===== config.mk =====
export PLATFORM = asap7
export DESIGN_NAME = mem_responder_flat
export DESIGN_NICKNAME = d
export VERILOG_FILES = /design/src/rtl/mem_responder_if.sv /design/src/rtl/mem_responder.sv /design/src/flat_wrapper.sv
export SDC_FILE = /design/constraint.sdc
export NUM_CORES = 1
export LEC_CHECK = 0
export ABC_AREA = 1
export BUFFER_PORTS_ARGS = -buffer_cell BUFx2_ASAP7_75t_R
export CAP_MARGIN = 20
export CELL_PAD_IN_SITES_DETAIL_PLACEMENT = 0
export CELL_PAD_IN_SITES_GLOBAL_PLACEMENT = 1
export CORE_MARGIN = 1
export CORE_UTILIZATION = 26
export CORNER = BC
export DETAILED_ROUTE_END_ITERATION = 10
export PLACE_DENSITY = 0.95
export SLEW_MARGIN = 5
export SYNTH_ARGS = -nofsm -noshare
export SYNTH_HDL_FRONTEND = slang
export SYNTH_SLANG_ARGS = --single-unit

===== constraint.sdc =====
# times in ps, capacitances in fF
create_clock -name CLK -period 495 [get_ports CLK]
set_input_delay 99 -clock CLK [delete_from_list [all_inputs] [get_ports CLK]]
set_output_delay 99 -clock CLK [all_outputs]
set_load 2 [all_outputs]

===== src/rtl/mem_responder_if.sv =====
// Cache/RAM-side bus of the memory responder: request/wait handshakes plus the RAM port.
interface mem_responder_if;
   logic        iREN;
   logic [31:0] iaddr;
   logic        iwait;
   logic [31:0] iload;
   logic        dREN;
   logic        dWEN;
   logic [31:0] daddr;
   logic [31:0] dstore;
   logic        dwait;
   logic [31:0] dload;
   logic        ramREN;
   logic        ramWEN;
   logic [31:0] ramaddr;
   logic [31:0] ramstore;
   logic [31:0] ramload;
   logic [1:0]  ramstate;
   logic        err;

   modport slave (
      input  iREN, iaddr, dREN, dWEN, daddr, dstore, ramload, ramstate,
      output iwait, iload, dwait, dload, ramREN, ramWEN, ramaddr, ramstore, err
   );

   modport master (
      output iREN, iaddr, dREN, dWEN, daddr, dstore, ramload, ramstate,
      input  iwait, iload, dwait, dload, ramREN, ramWEN, ramaddr, ramstore, err
   );
endinterface


===== src/rtl/mem_responder.sv =====
// Arbitrates instruction and data requests onto a single-ported RAM and completes
// each one with a one-cycle wait drop; errors and stalls complete with ERRWORD.
module mem_responder #(
   parameter int unsigned TIMEOUT = 64,
   parameter logic [31:0] ERRWORD = 32'hBAD1BAD1
) (
   input logic           CLK,
   input logic           RST,
   mem_responder_if.slave bus
);
   typedef enum logic [1:0] {IDLE, ISERV, DSERV} state_t;
   typedef enum logic {GRANT_I, GRANT_D} grant_t;
   typedef enum logic [1:0] {RS_FREE, RS_BUSY, RS_ACCESS, RS_ERROR} ramstate_t;

   localparam int unsigned   CW       = $clog2(TIMEOUT + 1);
   localparam logic [CW-1:0] CNT_LAST = CW'(TIMEOUT - 1);

   state_t        state, state_n;
   grant_t        last, last_n;
   logic [CW-1:0] cnt, cnt_n;
   logic          ireq, dreq, done, fail;
   ramstate_t     rs;

   always_ff @(posedge CLK) begin
      if (RST) begin
         state <= IDLE;
         last  <= GRANT_I;
         cnt   <= '0;
      end else begin
         state <= state_n;
         last  <= last_n;
         cnt   <= cnt_n;
      end
   end

   always_comb begin
      state_n      = state;
      last_n       = last;
      cnt_n        = cnt;
      bus.iwait    = 1'b1;
      bus.iload    = '0;
      bus.dwait    = 1'b1;
      bus.dload    = '0;
      bus.ramREN   = 1'b0;
      bus.ramWEN   = 1'b0;
      bus.ramaddr  = '0;
      bus.ramstore = '0;
      bus.err      = 1'b0;
      ireq         = bus.iREN;
      dreq         = bus.dREN | bus.dWEN;
      rs           = ramstate_t'(bus.ramstate);
      done         = 1'b0;
      fail         = 1'b0;

      // Completion is resolved once; only the serve states act on it.
      case (rs)
         RS_ACCESS: done = 1'b1;
         RS_ERROR: begin
            done = 1'b1;
            fail = 1'b1;
         end
         default: begin
            if (cnt == CNT_LAST) begin
               done = 1'b1;
               fail = 1'b1;
            end
         end
      endcase

      // Reset holds every output idle so an in-flight completion cannot escape.
      if (!RST) begin
         case (state)
            IDLE: begin
               cnt_n = '0;
               if (ireq && dreq)
                  state_n = (last == GRANT_I) ? DSERV : ISERV;
               else if (ireq)
                  state_n = ISERV;
               else if (dreq)
                  state_n = DSERV;
            end
            ISERV: begin
               if (!ireq) begin
                  state_n = IDLE;
               end else begin
                  bus.ramREN  = 1'b1;
                  bus.ramaddr = bus.iaddr;
                  if (done) begin
                     bus.iwait = 1'b0;
                     bus.iload = fail ? ERRWORD : bus.ramload;
                     bus.err   = fail;
                     state_n   = IDLE;
                     last_n    = GRANT_I;
                  end else begin
                     cnt_n = cnt + CW'(1);
                  end
               end
            end
            DSERV: begin
               if (!dreq) begin
                  state_n = IDLE;
               end else begin
                  bus.ramaddr = bus.daddr;
                  if (bus.dWEN) begin
                     bus.ramWEN   = 1'b1;
                     bus.ramstore = bus.dstore;
                  end else begin
                     bus.ramREN = 1'b1;
                  end
                  if (done) begin
                     bus.dwait = 1'b0;
                     if (fail)
                        bus.dload = ERRWORD;
                     else if (!bus.dWEN)
                        bus.dload = bus.ramload;
                     bus.err = fail;
                     state_n = IDLE;
                     last_n  = GRANT_D;
                  end else begin
                     cnt_n = cnt + CW'(1);
                  end
               end
            end
            default: state_n = IDLE;
         endcase
      end
   end
endmodule


===== src/flat_wrapper.sv =====
// flat-port wrapper written by rule: the top's interface ports become plain ports
module mem_responder_flat 
#(
   parameter int unsigned TIMEOUT = 64,
   parameter logic [31:0] ERRWORD = 32'hBAD1BAD1
)
  (CLK, RST, bus_iREN, bus_iaddr, bus_dREN, bus_dWEN, bus_daddr, bus_dstore, bus_ramload, bus_ramstate, bus_iwait, bus_iload, bus_dwait, bus_dload, bus_ramREN, bus_ramWEN, bus_ramaddr, bus_ramstore, bus_err);
  mem_responder_if bus_i ();
  input logic CLK;
  input logic RST;
  input wire logic [$bits(bus_i.iREN)-1:0] bus_iREN;
  input wire logic [$bits(bus_i.iaddr)-1:0] bus_iaddr;
  input wire logic [$bits(bus_i.dREN)-1:0] bus_dREN;
  input wire logic [$bits(bus_i.dWEN)-1:0] bus_dWEN;
  input wire logic [$bits(bus_i.daddr)-1:0] bus_daddr;
  input wire logic [$bits(bus_i.dstore)-1:0] bus_dstore;
  input wire logic [$bits(bus_i.ramload)-1:0] bus_ramload;
  input wire logic [$bits(bus_i.ramstate)-1:0] bus_ramstate;
  output wire logic [$bits(bus_i.iwait)-1:0] bus_iwait;
  output wire logic [$bits(bus_i.iload)-1:0] bus_iload;
  output wire logic [$bits(bus_i.dwait)-1:0] bus_dwait;
  output wire logic [$bits(bus_i.dload)-1:0] bus_dload;
  output wire logic [$bits(bus_i.ramREN)-1:0] bus_ramREN;
  output wire logic [$bits(bus_i.ramWEN)-1:0] bus_ramWEN;
  output wire logic [$bits(bus_i.ramaddr)-1:0] bus_ramaddr;
  output wire logic [$bits(bus_i.ramstore)-1:0] bus_ramstore;
  output wire logic [$bits(bus_i.err)-1:0] bus_err;
  assign bus_i.iREN = bus_iREN;
  assign bus_i.iaddr = bus_iaddr;
  assign bus_i.dREN = bus_dREN;
  assign bus_i.dWEN = bus_dWEN;
  assign bus_i.daddr = bus_daddr;
  assign bus_i.dstore = bus_dstore;
  assign bus_i.ramload = bus_ramload;
  assign bus_i.ramstate = bus_ramstate;
  assign bus_iwait = bus_i.iwait;
  assign bus_iload = bus_i.iload;
  assign bus_dwait = bus_i.dwait;
  assign bus_dload = bus_i.dload;
  assign bus_ramREN = bus_i.ramREN;
  assign bus_ramWEN = bus_i.ramWEN;
  assign bus_ramaddr = bus_i.ramaddr;
  assign bus_ramstore = bus_i.ramstore;
  assign bus_err = bus_i.err;
  mem_responder #(.TIMEOUT(TIMEOUT), .ERRWORD(ERRWORD)) u_core (.CLK(CLK), .RST(RST), .bus(bus_i));
endmodule

===== asap7_excerpts/config.mk =====
# From asap7/config.mk (excerpt)
# A value set with ?= is a default, which the design's own settings replace.
export DONT_USE_CELLS          = *x1p*_ASAP7* *xp*_ASAP7*
export DONT_USE_CELLS          += SDF* ICG*
export IO_PLACER_H             ?= M4
export IO_PLACER_V             ?= M5
export MIN_ROUTING_LAYER       ?= M2
export MIN_CLK_ROUTING_LAYER   ?= M4
export MAX_ROUTING_LAYER       ?= M7

===== asap7_excerpts/tech.lef =====
# From asap7/lef/asap7_tech_1x_201209.lef (excerpt)
LAYER M1
  TYPE ROUTING ;
  DIRECTION VERTICAL ;
  PITCH 0.036 ;
  WIDTH 0.018 ;
END M1
LAYER M2
  TYPE ROUTING ;
  DIRECTION HORIZONTAL ;
  WIDTH 0.018 ;
  PITCH 0.045 0.036 ;
END M2
LAYER M3
  TYPE ROUTING ;
  DIRECTION VERTICAL ;
  PITCH 0.036 ;
  WIDTH 0.018 ;
END M3
LAYER M4
  TYPE ROUTING ;
  DIRECTION HORIZONTAL ;
  PITCH 0.048 ;
  WIDTH 0.024 ;
END M4
LAYER M5
  TYPE ROUTING ;
  DIRECTION VERTICAL ;
  PITCH 0.048 ;
  WIDTH 0.024 ;
END M5
LAYER M6
  TYPE ROUTING ;
  DIRECTION HORIZONTAL ;
  PITCH 0.064 ;
  WIDTH 0.032 ;
END M6
LAYER M7
  TYPE ROUTING ;
  DIRECTION VERTICAL ;
  PITCH 0.064 ;
  WIDTH 0.032 ;
  TYPE ROUTING ;
  DIRECTION VERTICAL ;
END M7
# From asap7/lef/asap7sc7p5t_28_R_1x_220121a.lef (excerpt)
SITE asap7sc7p5t
  CLASS CORE ;
  SIZE 0.054 BY 0.270 ;
END asap7sc7p5t

===== asap7_excerpts/setRC.tcl =====
# From asap7/setRC.tcl (excerpt)
# Resistance in kohm and capacitance in fF, per um of wire. Final timing uses extracted values instead.
set_layer_rc -layer M2 -resistance 4.62311E-02 -capacitance 1.84542E-01
set_layer_rc -layer M3 -resistance 3.63251E-02 -capacitance 1.53955E-01
set_layer_rc -layer M4 -resistance 2.03083E-02 -capacitance 1.89434E-01
set_layer_rc -layer M5 -resistance 1.93005E-02 -capacitance 1.71593E-01
set_layer_rc -layer M6 -resistance 1.18619E-02 -capacitance 1.76146E-01
set_layer_rc -layer M7 -resistance 1.25311E-02 -capacitance 1.47030E-01
set_wire_rc -signal -resistance 3.23151E-02 -capacitance 1.73323E-01
set_wire_rc -clock -resistance 5.13971E-02 -capacitance 1.44549E-01

===== asap7_excerpts/cells.lib =====
/* Parts of the Liberty data used for synthesis and timing (excerpt, values as in the source). It
   holds, for a selection of cell families, the type with the most total area after synthesis of the
   first run. It also covers part of the worst setup path after layout of the first run. Delay
   tables are given for some arcs of that path. Where several tables fit an arc's edges, the slowest
   sets its delay; tables that set no delay on this path are left out. Units and nominal conditions,
   the same in each file, are given once. Other cells, attributes and tables are omitted. */
/* asap7/lib/NLDM/asap7sc7p5t_AO_RVT_FF_nldm_211120.lib.gz */
library (asap7sc7p5t_AO_RVT_FF_nldm_211120) {
  delay_model : table_lookup;
  capacitive_load_unit (1,ff);
  leakage_power_unit : "1pW";
  time_unit : "1ps";
  voltage_unit : "1V";
  nom_temperature : 0;
  nom_voltage : 0.77;
  operating_conditions (PVT_0P77V_0C) {
    process : 1;
    temperature : 0;
    voltage : 0.77;
  }
  lu_table_template (delay_template_7x7_x1) {
    variable_1 : input_net_transition;
    variable_2 : total_output_net_capacitance;
  }
  cell (AOI21x1_ASAP7_75t_R) {
    area : 0.11664;
    leakage_power () {
      value : 80.7926;
    }
    pin (Y) {
      direction : output;
      function : "(!A1 * !B) + (!A2 * !B)";
      max_capacitance : 23.04;
      timing () {
        related_pin : "B";
        timing_sense : negative_unate;
        timing_type : combinational;
        when : "(A1 * !A2)";
        cell_fall (delay_template_7x7_x1) {
          index_1 ("5, 10, 20, 40, 80, 160, 320");
          index_2 ("0.36, 0.72, 1.44, 2.88, 5.76, 11.52, 23.04");
          values ( \
            "4.49521, 5.20291, 6.55455, 9.24786, 14.3432, 24.3733, 44.3596", \
            "5.55736, 6.48864, 8.12205, 10.7903, 15.9704, 26.0171, 45.893", \
            "6.92996, 8.177, 10.2935, 13.6661, 19.081, 29.1646, 49.1058", \
            "8.7669, 10.3678, 13.1575, 17.6704, 24.6527, 35.6503, 55.5246", \
            "11.2195, 13.2521, 16.8531, 22.5878, 32.0359, 46.455, 68.7293", \
            "14.1036, 16.7391, 21.3972, 29.1406, 41.4509, 60.7632, 90.0763", \
            "16.8282, 20.3894, 26.6167, 36.9627, 53.321, 79.154, 118.192" \
          );
        }
      }
    }
    pin (A1) {
      direction : input;
      capacitance : 1.23979;
    }
    pin (A2) {
      direction : input;
      capacitance : 1.08977;
    }
    pin (B) {
      direction : input;
      capacitance : 1.24162;
    }
  }
}
/* asap7/lib/NLDM/asap7sc7p5t_SIMPLE_RVT_FF_nldm_211120.lib.gz */
library (asap7sc7p5t_SIMPLE_RVT_FF_nldm_250407) {
  lu_table_template (delay_template_7x7) {
    variable_1 : input_net_transition;
    variable_2 : total_output_net_capacitance;
  }
  cell (AND2x2_ASAP7_75t_R) {
    area : 0.08748;
    cell_leakage_power : 91.3895;
    leakage_power () {
      value : 91.3895;
    }
    pin (Y) {
      direction : output;
      function : "(A * B)";
      max_capacitance : 92.16;
    }
    pin (A) {
      direction : input;
      capacitance : 0.565527;
    }
    pin (B) {
      direction : input;
      capacitance : 0.577011;
    }
  }
  cell (NAND2x1_ASAP7_75t_R) {
    area : 0.08748;
    cell_leakage_power : 73.0228;
    leakage_power () {
      value : 73.0228;
    }
    pin (Y) {
      direction : output;
      function : "(!A) + (!B)";
      max_capacitance : 46.08;
    }
    pin (A) {
      direction : input;
      capacitance : 1.07898;
    }
    pin (B) {
      direction : input;
      capacitance : 1.08055;
    }
  }
  cell (NOR2x2_ASAP7_75t_R) {
    area : 0.1458;
    pin (Y) {
      direction : output;
      function : "(!A * !B)";
      max_capacitance : 92.16;
      timing () {
        related_pin : "A";
        timing_sense : negative_unate;
        timing_type : combinational;
        cell_fall (delay_template_7x7) {
          index_1 ("5, 10, 20, 40, 80, 160, 320");
          index_2 ("1.44, 2.88, 5.76, 11.52, 23.04, 46.08, 92.16");
          values ( \
            "6.93264, 8.73211, 12.1946, 18.9811, 32.4361, 59.2911, 112.931", \
            "8.44666, 10.2645, 13.7471, 20.5541, 34.041, 60.8854, 114.546", \
            "10.7156, 13.02, 16.8879, 23.7455, 37.2477, 64.1424, 117.774", \
            "13.7775, 16.8085, 21.8272, 29.9906, 43.7167, 70.5953, 124.258", \
            "17.9366, 21.8517, 28.4557, 39.1611, 55.9979, 83.5882, 137.283", \
            "23.6692, 28.6913, 37.2894, 51.4539, 73.5418, 107.884, 163.325", \
            "31.7071, 38.2692, 49.5177, 67.7089, 96.9505, 142.348, 211.687" \
          );
        }
      }
    }
    pin (A) {
      direction : input;
      capacitance : 2.10831;
    }
    pin (B) {
      direction : input;
      capacitance : 2.22658;
    }
  }
}
/* asap7/lib/NLDM/asap7sc7p5t_SEQ_RVT_FF_nldm_220123.lib */
library (asap7sc7p5t_SEQ_RVT_FF_nldm_220123) {
  cell (DFFHQNx1_ASAP7_75t_R) {
    area : 0.2916;
    leakage_power () {
      value : 150.698;
    }
    pin (QN) {
      direction : output;
      function : "IQN";
      max_capacitance : 46.08;
    }
    pin (CLK) {
      direction : input;
      capacitance : 0.52201;
    }
    pin (D) {
      direction : input;
      capacitance : 0.62135;
    }
    ff (IQN,IQNN) {
      clocked_on : "CLK";
      next_state : "!D";
    }
  }
}

Cells and area after synthesis of the first run, for the excerpt's cell types.
Instances and area: AOI21x1 (count 47, total area 5.482 µm²); AND2x2 (count 37, total area 3.237 µm²); DFFHQNx1 (count 10, total area 2.916 µm²); NAND2x1 (count 31, total area 2.712 µm²); NOR2x2 (count 4, total area 0.583 µm²); types not in the excerpt (23) (count 175, total area 16.053 µm²); all cells (count 304, total area 30.982 µm²).

Worst setup path after layout of the first run, arc by arc. Loads are pin plus wire capacitance. Wire resistance can move a delay away from a plain table lookup.

Path kind: input-to-output. Input arrival: 99.0 ps.

Arcs: BUFx2 (timing arc A -> Y, edges rise -> rise, input wire delay 0.0 ps, input transition 0.1 ps, output load 11.84 fF, cell delay 25.3 ps, output arrival 124.3 ps); NOR2x2 (timing arc A -> Y, edges rise -> fall, input wire delay 0.6 ps, input transition 39.9 ps, output load 32.91 fF, cell delay 42.6 ps, output arrival 167.5 ps); NAND2x2 (timing arc B -> Y, edges fall -> rise, input wire delay 26.0 ps, input transition 126.2 ps, output load 25.84 fF, cell delay 72.6 ps, output arrival 266.1 ps); AOI21x1 (timing arc B -> Y, edges rise -> fall, input wire delay 12.8 ps, input transition 116.4 ps, output load 0.76 fF, cell delay 15.0 ps, output arrival 294.0 ps); BUFx2 (timing arc A -> Y, edges fall -> fall, input wire delay 0.1 ps, input transition 23.5 ps, output load 2.19 fF, cell delay 20.1 ps, output arrival 314.1 ps).

Arrival: 314.4 ps. Data required time: 396.0 ps. Setup slack: 81.6 ps.

==> impl_metrics.yaml, run 1 <==
floorplanning:
  rows: 40
  design.portCount: 268
  dieArea_um2: 166.8
  start_util_pct: 26.43
  core_area_um2: 117.2
  die_w_um: 12.92
  die_height_um: 12.92
sta:
  fin_crit_sh_pct: 83.51
  fmax_mhz: 2419
  relSlewSlack_pct: 51.95
  finalClockSkew_ps: 1.151
  hold_viol_final: 0
  tightestPinTransition_ps: 153.8
  hold_ws_ps: 50.98
  fin_crit_ps: 413.4
  setup_tns_ps: 0
  setup_viol: 0
  slew_viol_final: 0
  grt_setup_unrepaired: "no"
cells_and_area:
  final_common_cell: "BUFx2"
  antennaDiodeCount: 0
  layout_common_cells: "267 x BUFx2, 47 x AOI21x1, 37 x AND2x2"
  n_fill_cell: 623
  seq_area_um2: 2.916
  drive_gt1_share_pct: 60.66
  layout.nets: 686
  area_growth_pct: 64.37
  multi_input_area_um2: 23.85
  fin_area_um2: 50.93
clock_network:
  clockRootBuffer: "BUFx4"
  cts.repair.resized: 0
  ctsHoldBuffers: 0
  cts_inserted_buffers: 3
  insertion_delay_ps: 35
  clk_pin_slew_ps: 11
  clock-sinks: 10
  cts_setup_buffers: 0
  cts_max_path_buffers: 2
  htreeDepth: 1
  cts_tree: "done"
route:
  route.m4.wl_um: 186
  m3_length_um: 531
  drtIter0Drc: 50
  drt_wl_total_um: 1268
  wl_m2_um: 422
  postRouteAntennaNets: 0
  route.detailed.drc: 0
  drtPass1Iterations: 4
  routed-via-count: 4014
  viasPerCell: 6.382
  drt-wirelength-per-cell_um: 2.016
place:
  io_buffers: 267
  gp_congestion: 0.5585
  detailed_place_hpwl_um: 1088
  place_area_um2: 50.62
grt:
  grt_pass1_vias: 3792
  gr-total-overflow: 0
  grt_max_degree: 50
  grt_pass1_wl_um: 1883
  grt_usage_pct: 8.501
power:
  p_leak_nw: 32.50
  power.density_mw_per_mm2: 3130
  ir_drop_uv: 1311
  p_total_uw: 159.4
yosys:
  ys_warn_count: 1
  synth-seq-area-share_pct: 9.412
  async_flop_share_pct: 0
  avgSynthCellArea_um2: 0.1019
  synth_nets: 439
  synthCells: 304
  synth_area_um2: 30.98
  ys.flop_type: "DFFHQNx1"
  ys_seq_elements: 10
  synth.distinct_cells: 28
flow_run:
  maxCapViolCount: 0
status:
  status: "finished, final reports clean"
setup_path:
  worstPathRequired_ps: 396
  worstPathArrival_ps: 314
  path_class: "input port to output pin"
  crit_path_end_kind: "output pin"
  critPathMaxFanout: 49
  start_kind: "input port"
hold_path:
  min_path_type: "register to register"
==> registers in the layout, summed over array words and instances (netlist names) <==
signal,flops
u_core.state,2
u_core.cnt,7
u_core.last,1
==> worst paths after layout <==
| path | start | to | slack (ps) | cells after the start |
|---|---|---|---|---|
| setup / recovery | RST | bus_iload[22] | 82 | 5 |
| hold / removal | u_core.last$_SDFFE_PP0P_ | u_core.last$_SDFFE_PP0P_ | 51 | 2 |
| setup reg to reg | u_core.state[1]$_SDFFE_PP0P_ | u_core.cnt[2]$_SDFFE_PP0P_ | 305 | 7 |
| hold reg to reg | u_core.last$_SDFFE_PP0P_ | u_core.last$_SDFFE_PP0P_ | 51 | 2 |
==> layout make-up <==
cell class,instances,area share [%]
inverter,38,3.407
clock buffer,3,0.6012
timing repair buffer,270,38.85
sequential,10,5.726
multi-input combinational,228,46.84
tap,80,4.581
==> metal layers <==
| layer | track usage [%] | vias up | share of wire (%) |
|---|---|---|---|
| M4 | 3.944 | 159 | 15 |
| M3 | 15.68 | 382 | 42 |
| M6 | 0 | 0 | 0 |
| M7 | 0 | - | 0 |
| M5 | 3.652 | 0 | 10 |
| M2 | 18.57 | 1929 | 33 |
| M1 | - | 1544 | - |
==> per-stage QoR <==
step / cells / utilization, % / setup slack (ps)
finish: 629 / 43.45 / 81.65
global placement: 626 / 43.18 / 111.2
detailed placement: 626 / 43.18 / 108.7
CTS: 629 / 43.45 / 108.7
global route: 629 / 43.45 / 76.31
floorplan: 304 / - / 176.8
==> cells in the mapped netlist, types with 6 or more instances <==
cell type,instances,area share (%)
AOI21x1,47,18
AND2x2,37,10
INVx1,33,4.7
AO32x1,32,12
NAND2x1,31,8.8
AND3x1,21,5.9
BUFx2,20,4.7
NOR2x1,17,4.8
AND4x1,10,3.3
DFFHQNx1,10,9.4
OAI21x1,6,2.3
==> cells by family after synthesis <==
| family | synth area share (%) |
|---|---|
| and+or+nand+nor | 40.71 |
| xor gates and xnor gates | 1.035 |
| AOI/OAI and AO/OA | 35.06 |
| buffers and inverters | 13.79 |
| DFF | 9.412 |
==> critical path: stages <==
cell	delay (ps)
BUFx2	25
NOR2x2	43
NAND2x2	73
AOI21x1	15
BUFx2	20
==> power by group <==
part	total [mW]	switching (mW)	internal (mW)
registers	0.0358	0.00249	0.0333
clock network	0.0246	0.0101	0.0145
logic	0.0991	0.0536	0.0454
total	0.159	0.0662	0.0932
(Power assumes the default switching activity.)
==> run 2, diff against run 1 <==
ABC_AREA = 0   (was 1)
CORE_UTILIZATION = 20   (was 26)
PLACE_DENSITY = 0.85   (was 0.95)
clock period = 368 ps   (was 495 ps; I/O delays follow)
==> run 2 against run 1 <==
  * Largest power group unchanged
  * Global-route usage is 1.2 points lower
  * First-iteration DRC count is 120% higher
  * Synthesized cell count is 14% lower
  * Critical path type is now register to output pin
  * Area after synthesis is 12% lower
  * Clock power is 72% higher
  * Wire length is 5.4% lower
==> impl_metrics.yaml, run 2 <==
cells_and_area:
  largest-register: "u_core.cnt"
  largest_reg_flops: 7
  layout_common_cells: "267 x BUFx2, 57 x AND2x2, 34 x AO22x1, 34 x AND3x1"
  layout.nets: 651
  final_common_cell: "BUFx2"
  stdcell_count: 599
  top_regs: "u_core.cnt (7), u_core.state (2), u_core.last (1)"
  area_growth_pct: 77.33
  antennaDiodeCount: 0
  drive_gt1_share_pct: 72.04
route:
  viasPerCell: 6.114
  routed-via-count: 3662
  m3_length_um: 517
  drtIter0Drc: 108
  drt_wl_total_um: 1199
  route.m4.wl_um: 229
  drt-wirelength-per-cell_um: 2.002
  route.detailed.drc: 0
  wl_m2_um: 357
  drtPass1Iterations: 4
  postRouteAntennaNets: 0
sta:
  tightestPinTransition_ps: 75.53
  grt_setup_unrepaired: "no"
  relSlewSlack_pct: 76.40
  setup_viol: 0
  hold_viol_final: 0
  setup_tns_ps: 0
  fin_crit_ps: 320.1
  setup_ws_ps: 47.91
  slew_viol_final: 0
  finalClockSkew_ps: 1.239
  fmax_mhz: 3124
  fin_crit_sh_pct: 86.98
setup_path:
  critPathMaxFanout: 31
  worstPathArrival_ps: 246
  worstPathRequired_ps: 294
  start_kind: "register"
  ff2ff_path_depth: 5
  crit_path_end_kind: "output pin"
  path_class: "register to output pin"
hold_path:
  min_path_cells: 2
  min_path_type: "register to register"
clock_network:
  clockRootBuffer: "BUFx4"
  htreeDepth: 1
  insertion_delay_ps: 36
  clk_pin_slew_ps: 12
  cts_setup_buffers: 0
  clock-sinks: 10
  ctsHoldBuffers: 0
  cts_max_path_buffers: 2
  cts_inserted_buffers: 3
  cts_tree: "done"
  cts.repair.resized: 0
floorplanning:
  start_util_pct: 20.61
  design.portCount: 268
  core_area_um2: 131.7
  die_height_um: 13.65
  die_w_um: 13.65
  dieArea_um2: 186.2
  rows: 42
power:
  ir_drop_uv: 1382
  p_leak_nw: 32.87
  power.density_mw_per_mm2: 4168
  p_total_uw: 200.5
yosys:
  synth.most_common_cell: "AND2x2"
  synthCells: 261
  ys_top_cells_by_area: "AND2x2 18%, AO22x1 16%, AND3x1 11%"
  async_flop_share_pct: 0
  yosysTopAreaCellShare_pct: 18.38
  synth-seq-area-share_pct: 10.75
  ys.flop_type: "DFFHQNx1"
  avgSynthCellArea_um2: 0.1040
  yosysTopAreaCell: "AND2x2"
  synthTopCellsByCount: "57 x AND2x2, 34 x AND3x1, 34 x AO22x1"
  ys_seq_elements: 10
  synth.distinct_cells: 28
  synth_area_um2: 27.13
  synth_nets: 396
  ys_warn_count: 1
place:
  place_ws_ps: 68.23
  dpl.cell_count: 595
  io_buffers: 267
  detailed_place_hpwl_um: 1050
  gp_congestion: 0.6595
grt:
  gr-total-overflow: 0
  grt_max_degree: 34
  grt_pass1_vias: 3599
  grt_usage_pct: 7.331
  grt_pass1_wl_um: 1745
flow_run:
  maxCapViolCount: 0
status:
  status: "finished, final reports clean"
==> run 2: cell type report <==
cell class	count	area, µm²
Timing Repair Buffer	273	20.05
Sequential cell	10	2.916
Inverter	16	0.6998
Tap cell	84	2.449
Multi-Input combinational cell	212	21.58
Clock buffer	4	0.4228
Fill cell	633	83.54
==> run 2: kinds of logic after synthesis <==
family | Yosys count | synth area share [%]
AND/OR/NAND/NOR | 118 | 39.39
AO/OA/AOI/OAI | 92 | 38.96
buffers and inverters | 39 | 9.726
flip-flops | 10 | 10.75
XOR/XNOR | 2 | 1.182
==> run 2: stage by stage <==
stage | utilization (%) | hold WS [ps] | instance area, µm²
floorplan | - | 46.01 | 27.13
global placement | 36.22 | 47.34 | 47.69
detailed placement | 36.22 | 48.89 | 47.69
CTS | 36.54 | 48.79 | 48.11
global route | 36.54 | 51.28 | 48.11
finish | 36.54 | 48.53 | 48.11
==> run 2: power by group <==
group          total (mW)  internal (mW)  switching (mW)
clock network      0.0423         0.0260          0.0163
registers          0.0462         0.0431         0.00302
logic               0.112         0.0618          0.0502
total               0.201          0.131          0.0696
==> run 2: layer usage <==
metal / up-vias / part of all wire, % / GRT usage [%]
M4: 120 / 19 / 5.817
M2: 1737 / 30 / 12.63
M7: - / 0 / 0
M3: 357 / 43 / 14.20
M1: 1448 / - / -
M5: 0 / 7.9 / 3.519
M6: 0 / 0 / 0
==> run 2: path summary, 6_finish.rpt <==
path	start	end	slack, ps
setup reg to reg	u_core.state[1]$_SDFFE_PP0P_	u_core.cnt[3]$_SDFFE_PP0P_	159
setup / recovery	u_core.state[0]$_SDFFE_PP0P_	bus_iload[17]	48
hold reg to reg	u_core.last$_SDFFE_PP0P_	u_core.last$_SDFFE_PP0P_	49
hold / removal	u_core.last$_SDFFE_PP0P_	u_core.last$_SDFFE_PP0P_	49
==> run 2: critical path: stages (launching register included) <==
cell and delay (ps):
DFFHQNx1 62, INVx1 33, AND4x1 46, BUFx6f 25
AND3x1 21, BUFx2 16
==> run 3, diff against run 2 <==
ABC_AREA = 1   (was 0)
ABC_CLOCK_PERIOD_IN_PS = 368   (was default)
CORE_UTILIZATION = 22   (was 20)
CTS_BUF_LIST = BUFx8_ASAP7_75t_R   (was default)
PLACE_DENSITY = 0.86   (was 0.85)
==> run 3 against run 2 <==
  * Design area increased by 7.5%
  * Worst setup slack improved by 1.5 ps
  * Largest power group unchanged
  * Final cell count increased by 6.7%
  * Critical endpoint is now bus_ramaddr[14]
  * Largest cell class unchanged
==> impl_metrics.yaml, run 3 (synthesis results as in run 1) <==
status:
  status: "finished, final reports clean"
cells_and_area:
  layout_common_cells: "267 x BUFx2, 47 x AOI21x1, 37 x AND2x2"
  area_growth_pct: 66.96
  drive_gt1_share_pct: 60.94
  largest-register: "u_core.cnt"
  final_common_cell: "BUFx2"
  antennaDiodeCount: 0
  largest_reg_flops: 7
  finish.utilization_pct: 37.68
  n_fill_cell: 688
  top_regs: "u_core.cnt (7), u_core.state (2), u_core.last (1)"
  layout.nets: 690
place:
  io_buffers: 267
  gp_congestion: 0.6099
  detailed_place_hpwl_um: 1112
  place_ws_ps: 58.76
power:
  power.density_mw_per_mm2: 4556
  p_total_uw: 235.7
  p_leak_nw: 33.13
  ir_drop_uv: 1578
route:
  m3_length_um: 527
  drtPass1Iterations: 4
  route.m4.wl_um: 189
  routed-via-count: 4010
  drt-wirelength-per-cell_um: 2.058
  drtIter0Drc: 148
  route.detailed.drc: 0
  drt_wl_total_um: 1315
  viasPerCell: 6.275
  postRouteAntennaNets: 0
  wl_m2_um: 441
hold_path:
  min_path_cells: 2
  worst_hold_path.endpoint: "u_core.last$_SDFFE_PP0P_"
  worstHoldStart: "u_core.last$_SDFFE_PP0P_"
  min_path_type: "register to register"
setup_path:
  ff2ff_path_depth: 7
  rr_endpoint: "u_core.cnt[2]$_SDFFE_PP0P_"
  worstPathCellList: "INVx2, NAND2x2, INVx2, NAND2x2, NOR2x2, BUFx3, AO32x1, BUFx2"
  worstPathArrival_ps: 245
  crit_path_end_kind: "output pin"
  worstPathRequired_ps: 294
  path_class: "register to output pin"
  ff2ff_setup_slack_ps: 179
  rr_startpoint: "u_core.state[1]$_SDFFE_PP0P_"
  critPathSlowestCell: "DFFHQNx1"
  crit_path_max_incr_delay_ps: 48
  critPathMaxFanout: 48
  start_kind: "register"
clock_network:
  clock-sinks: 10
  cts.repair.resized: 0
  cts_tree: "done"
  cts_inserted_buffers: 3
  insertion_delay_ps: 32
  cts_max_path_buffers: 2
  ctsHoldBuffers: 0
  htreeDepth: 1
  clk_pin_slew_ps: 8
  clockRootBuffer: "BUFx8"
  cts_setup_buffers: 0
sta:
  setup_viol: 0
  hold_viol_final: 0
  setup_tns_ps: 0
  fin_crit_sh_pct: 86.56
  setup_ws_ps: 49.45
  fin_crit_ps: 318.6
  grt_setup_unrepaired: "no"
  slew_viol_final: 0
  tightestPinTransition_ps: 100.2
  finalClockSkew_ps: 0.7095
  fmax_mhz: 3139
  hold_ws_ps: 49.06
  relSlewSlack_pct: 68.69
floorplanning:
  dieArea_um2: 192.3
  rows: 43
  start_util_pct: 22.57
  die_height_um: 13.87
  design.portCount: 268
  core_area_um2: 137.3
  die_w_um: 13.87
grt:
  grt_pass1_vias: 3748
  grt_max_degree: 49
  grt_usage_pct: 7.646
  grt_pass1_wl_um: 1928
  gr-total-overflow: 0
flow_run:
  maxCapViolCount: 0
-- run 3: changes by cell type in the layout (fill, tap and decap cells not counted), moves of 7 or more --
cell     delta
AND2x2     -20
OA21x2     -19
NAND2x1    +29
AO32x1     +29
AO21x1     -18
AO22x1     -34
INVx1      +17
AND3x1     -13
NOR2x1      +7
AOI21x1    +46
AND4x1      +8
-- run 3: critical path: cells and delay by family, from the launching register on --
family | cells | cell delay, ps
flip-flops | 1 | 48
AND/OR/NAND/NOR | 3 | 37
buffers and inverters | 4 | 77
AO/OA/AOI/OAI | 1 | 39
-- run 3: how the worst max path moves through the flow --
| stage | start | to | slack, ps | cells after the start |
|---|---|---|---|---|
| 2_1_floorplan | RST | bus_ramstore[10] | 101 | 6 |
| 3_3_place_gp | RST | bus_dload[22] | 67 | 6 |
| 3_5_place_dp | RST | bus_dload[23] | 59 | 6 |
| 4_1_cts | u_core.state[0]$_SDFFE_PP0P_ | bus_ramaddr[14] | 51 | 8 |
| 5_1_grt | u_core.state[0]$_SDFFE_PP0P_ | bus_ramaddr[14] | 42 | 8 |
| 6_report | u_core.state[0]$_SDFFE_PP0P_ | bus_ramaddr[14] | 49 | 8 |
-- run 3: power breakdown --
| group | internal [mW] | switching [mW] | total [mW] | leakage, nW |
|---|---|---|---|---|
| clock | 0.0368 | 0.0157 | 0.0525 | 0.457 |
| sequential | 0.0450 | 0.00327 | 0.0483 | 1.64 |
| combinational | 0.0619 | 0.0730 | 0.135 | 31.0 |
-- run 3: area by class of cell --
type | instances | area [µm²] | share of cell area, %
Multi-Input combinational cell | 228 | 23.85 | 46.11
Timing Repair Buffer | 274 | 20.19 | 39.04
Sequential cell | 10 | 2.916 | 5.637
Tap cell | 86 | 2.508 | 4.848
Inverter | 38 | 1.735 | 3.354
Clock buffer | 3 | 0.5249 | 1.015
-- run 3: per-stage QoR --
stage,instance area (µm²),instances
finish,51.73,639
detailed placement,51.21,636
global placement,51.21,636
global route,51.73,639
floorplan,30.98,304
CTS,51.73,639
-- run 3: routing by layer --
| layer | GRT usage [%] | up-vias | share of wire (%) |
|---|---|---|---|
| M6 | 0 | 2 | 0 |
| M4 | 3.960 | 167 | 14 |
| M3 | 13.37 | 404 | 40 |
| M7 | 0 | - | 0 |
| M5 | 4.645 | 2 | 12 |
| M1 | - | 1552 | - |
| M2 | 15.98 | 1883 | 34 |
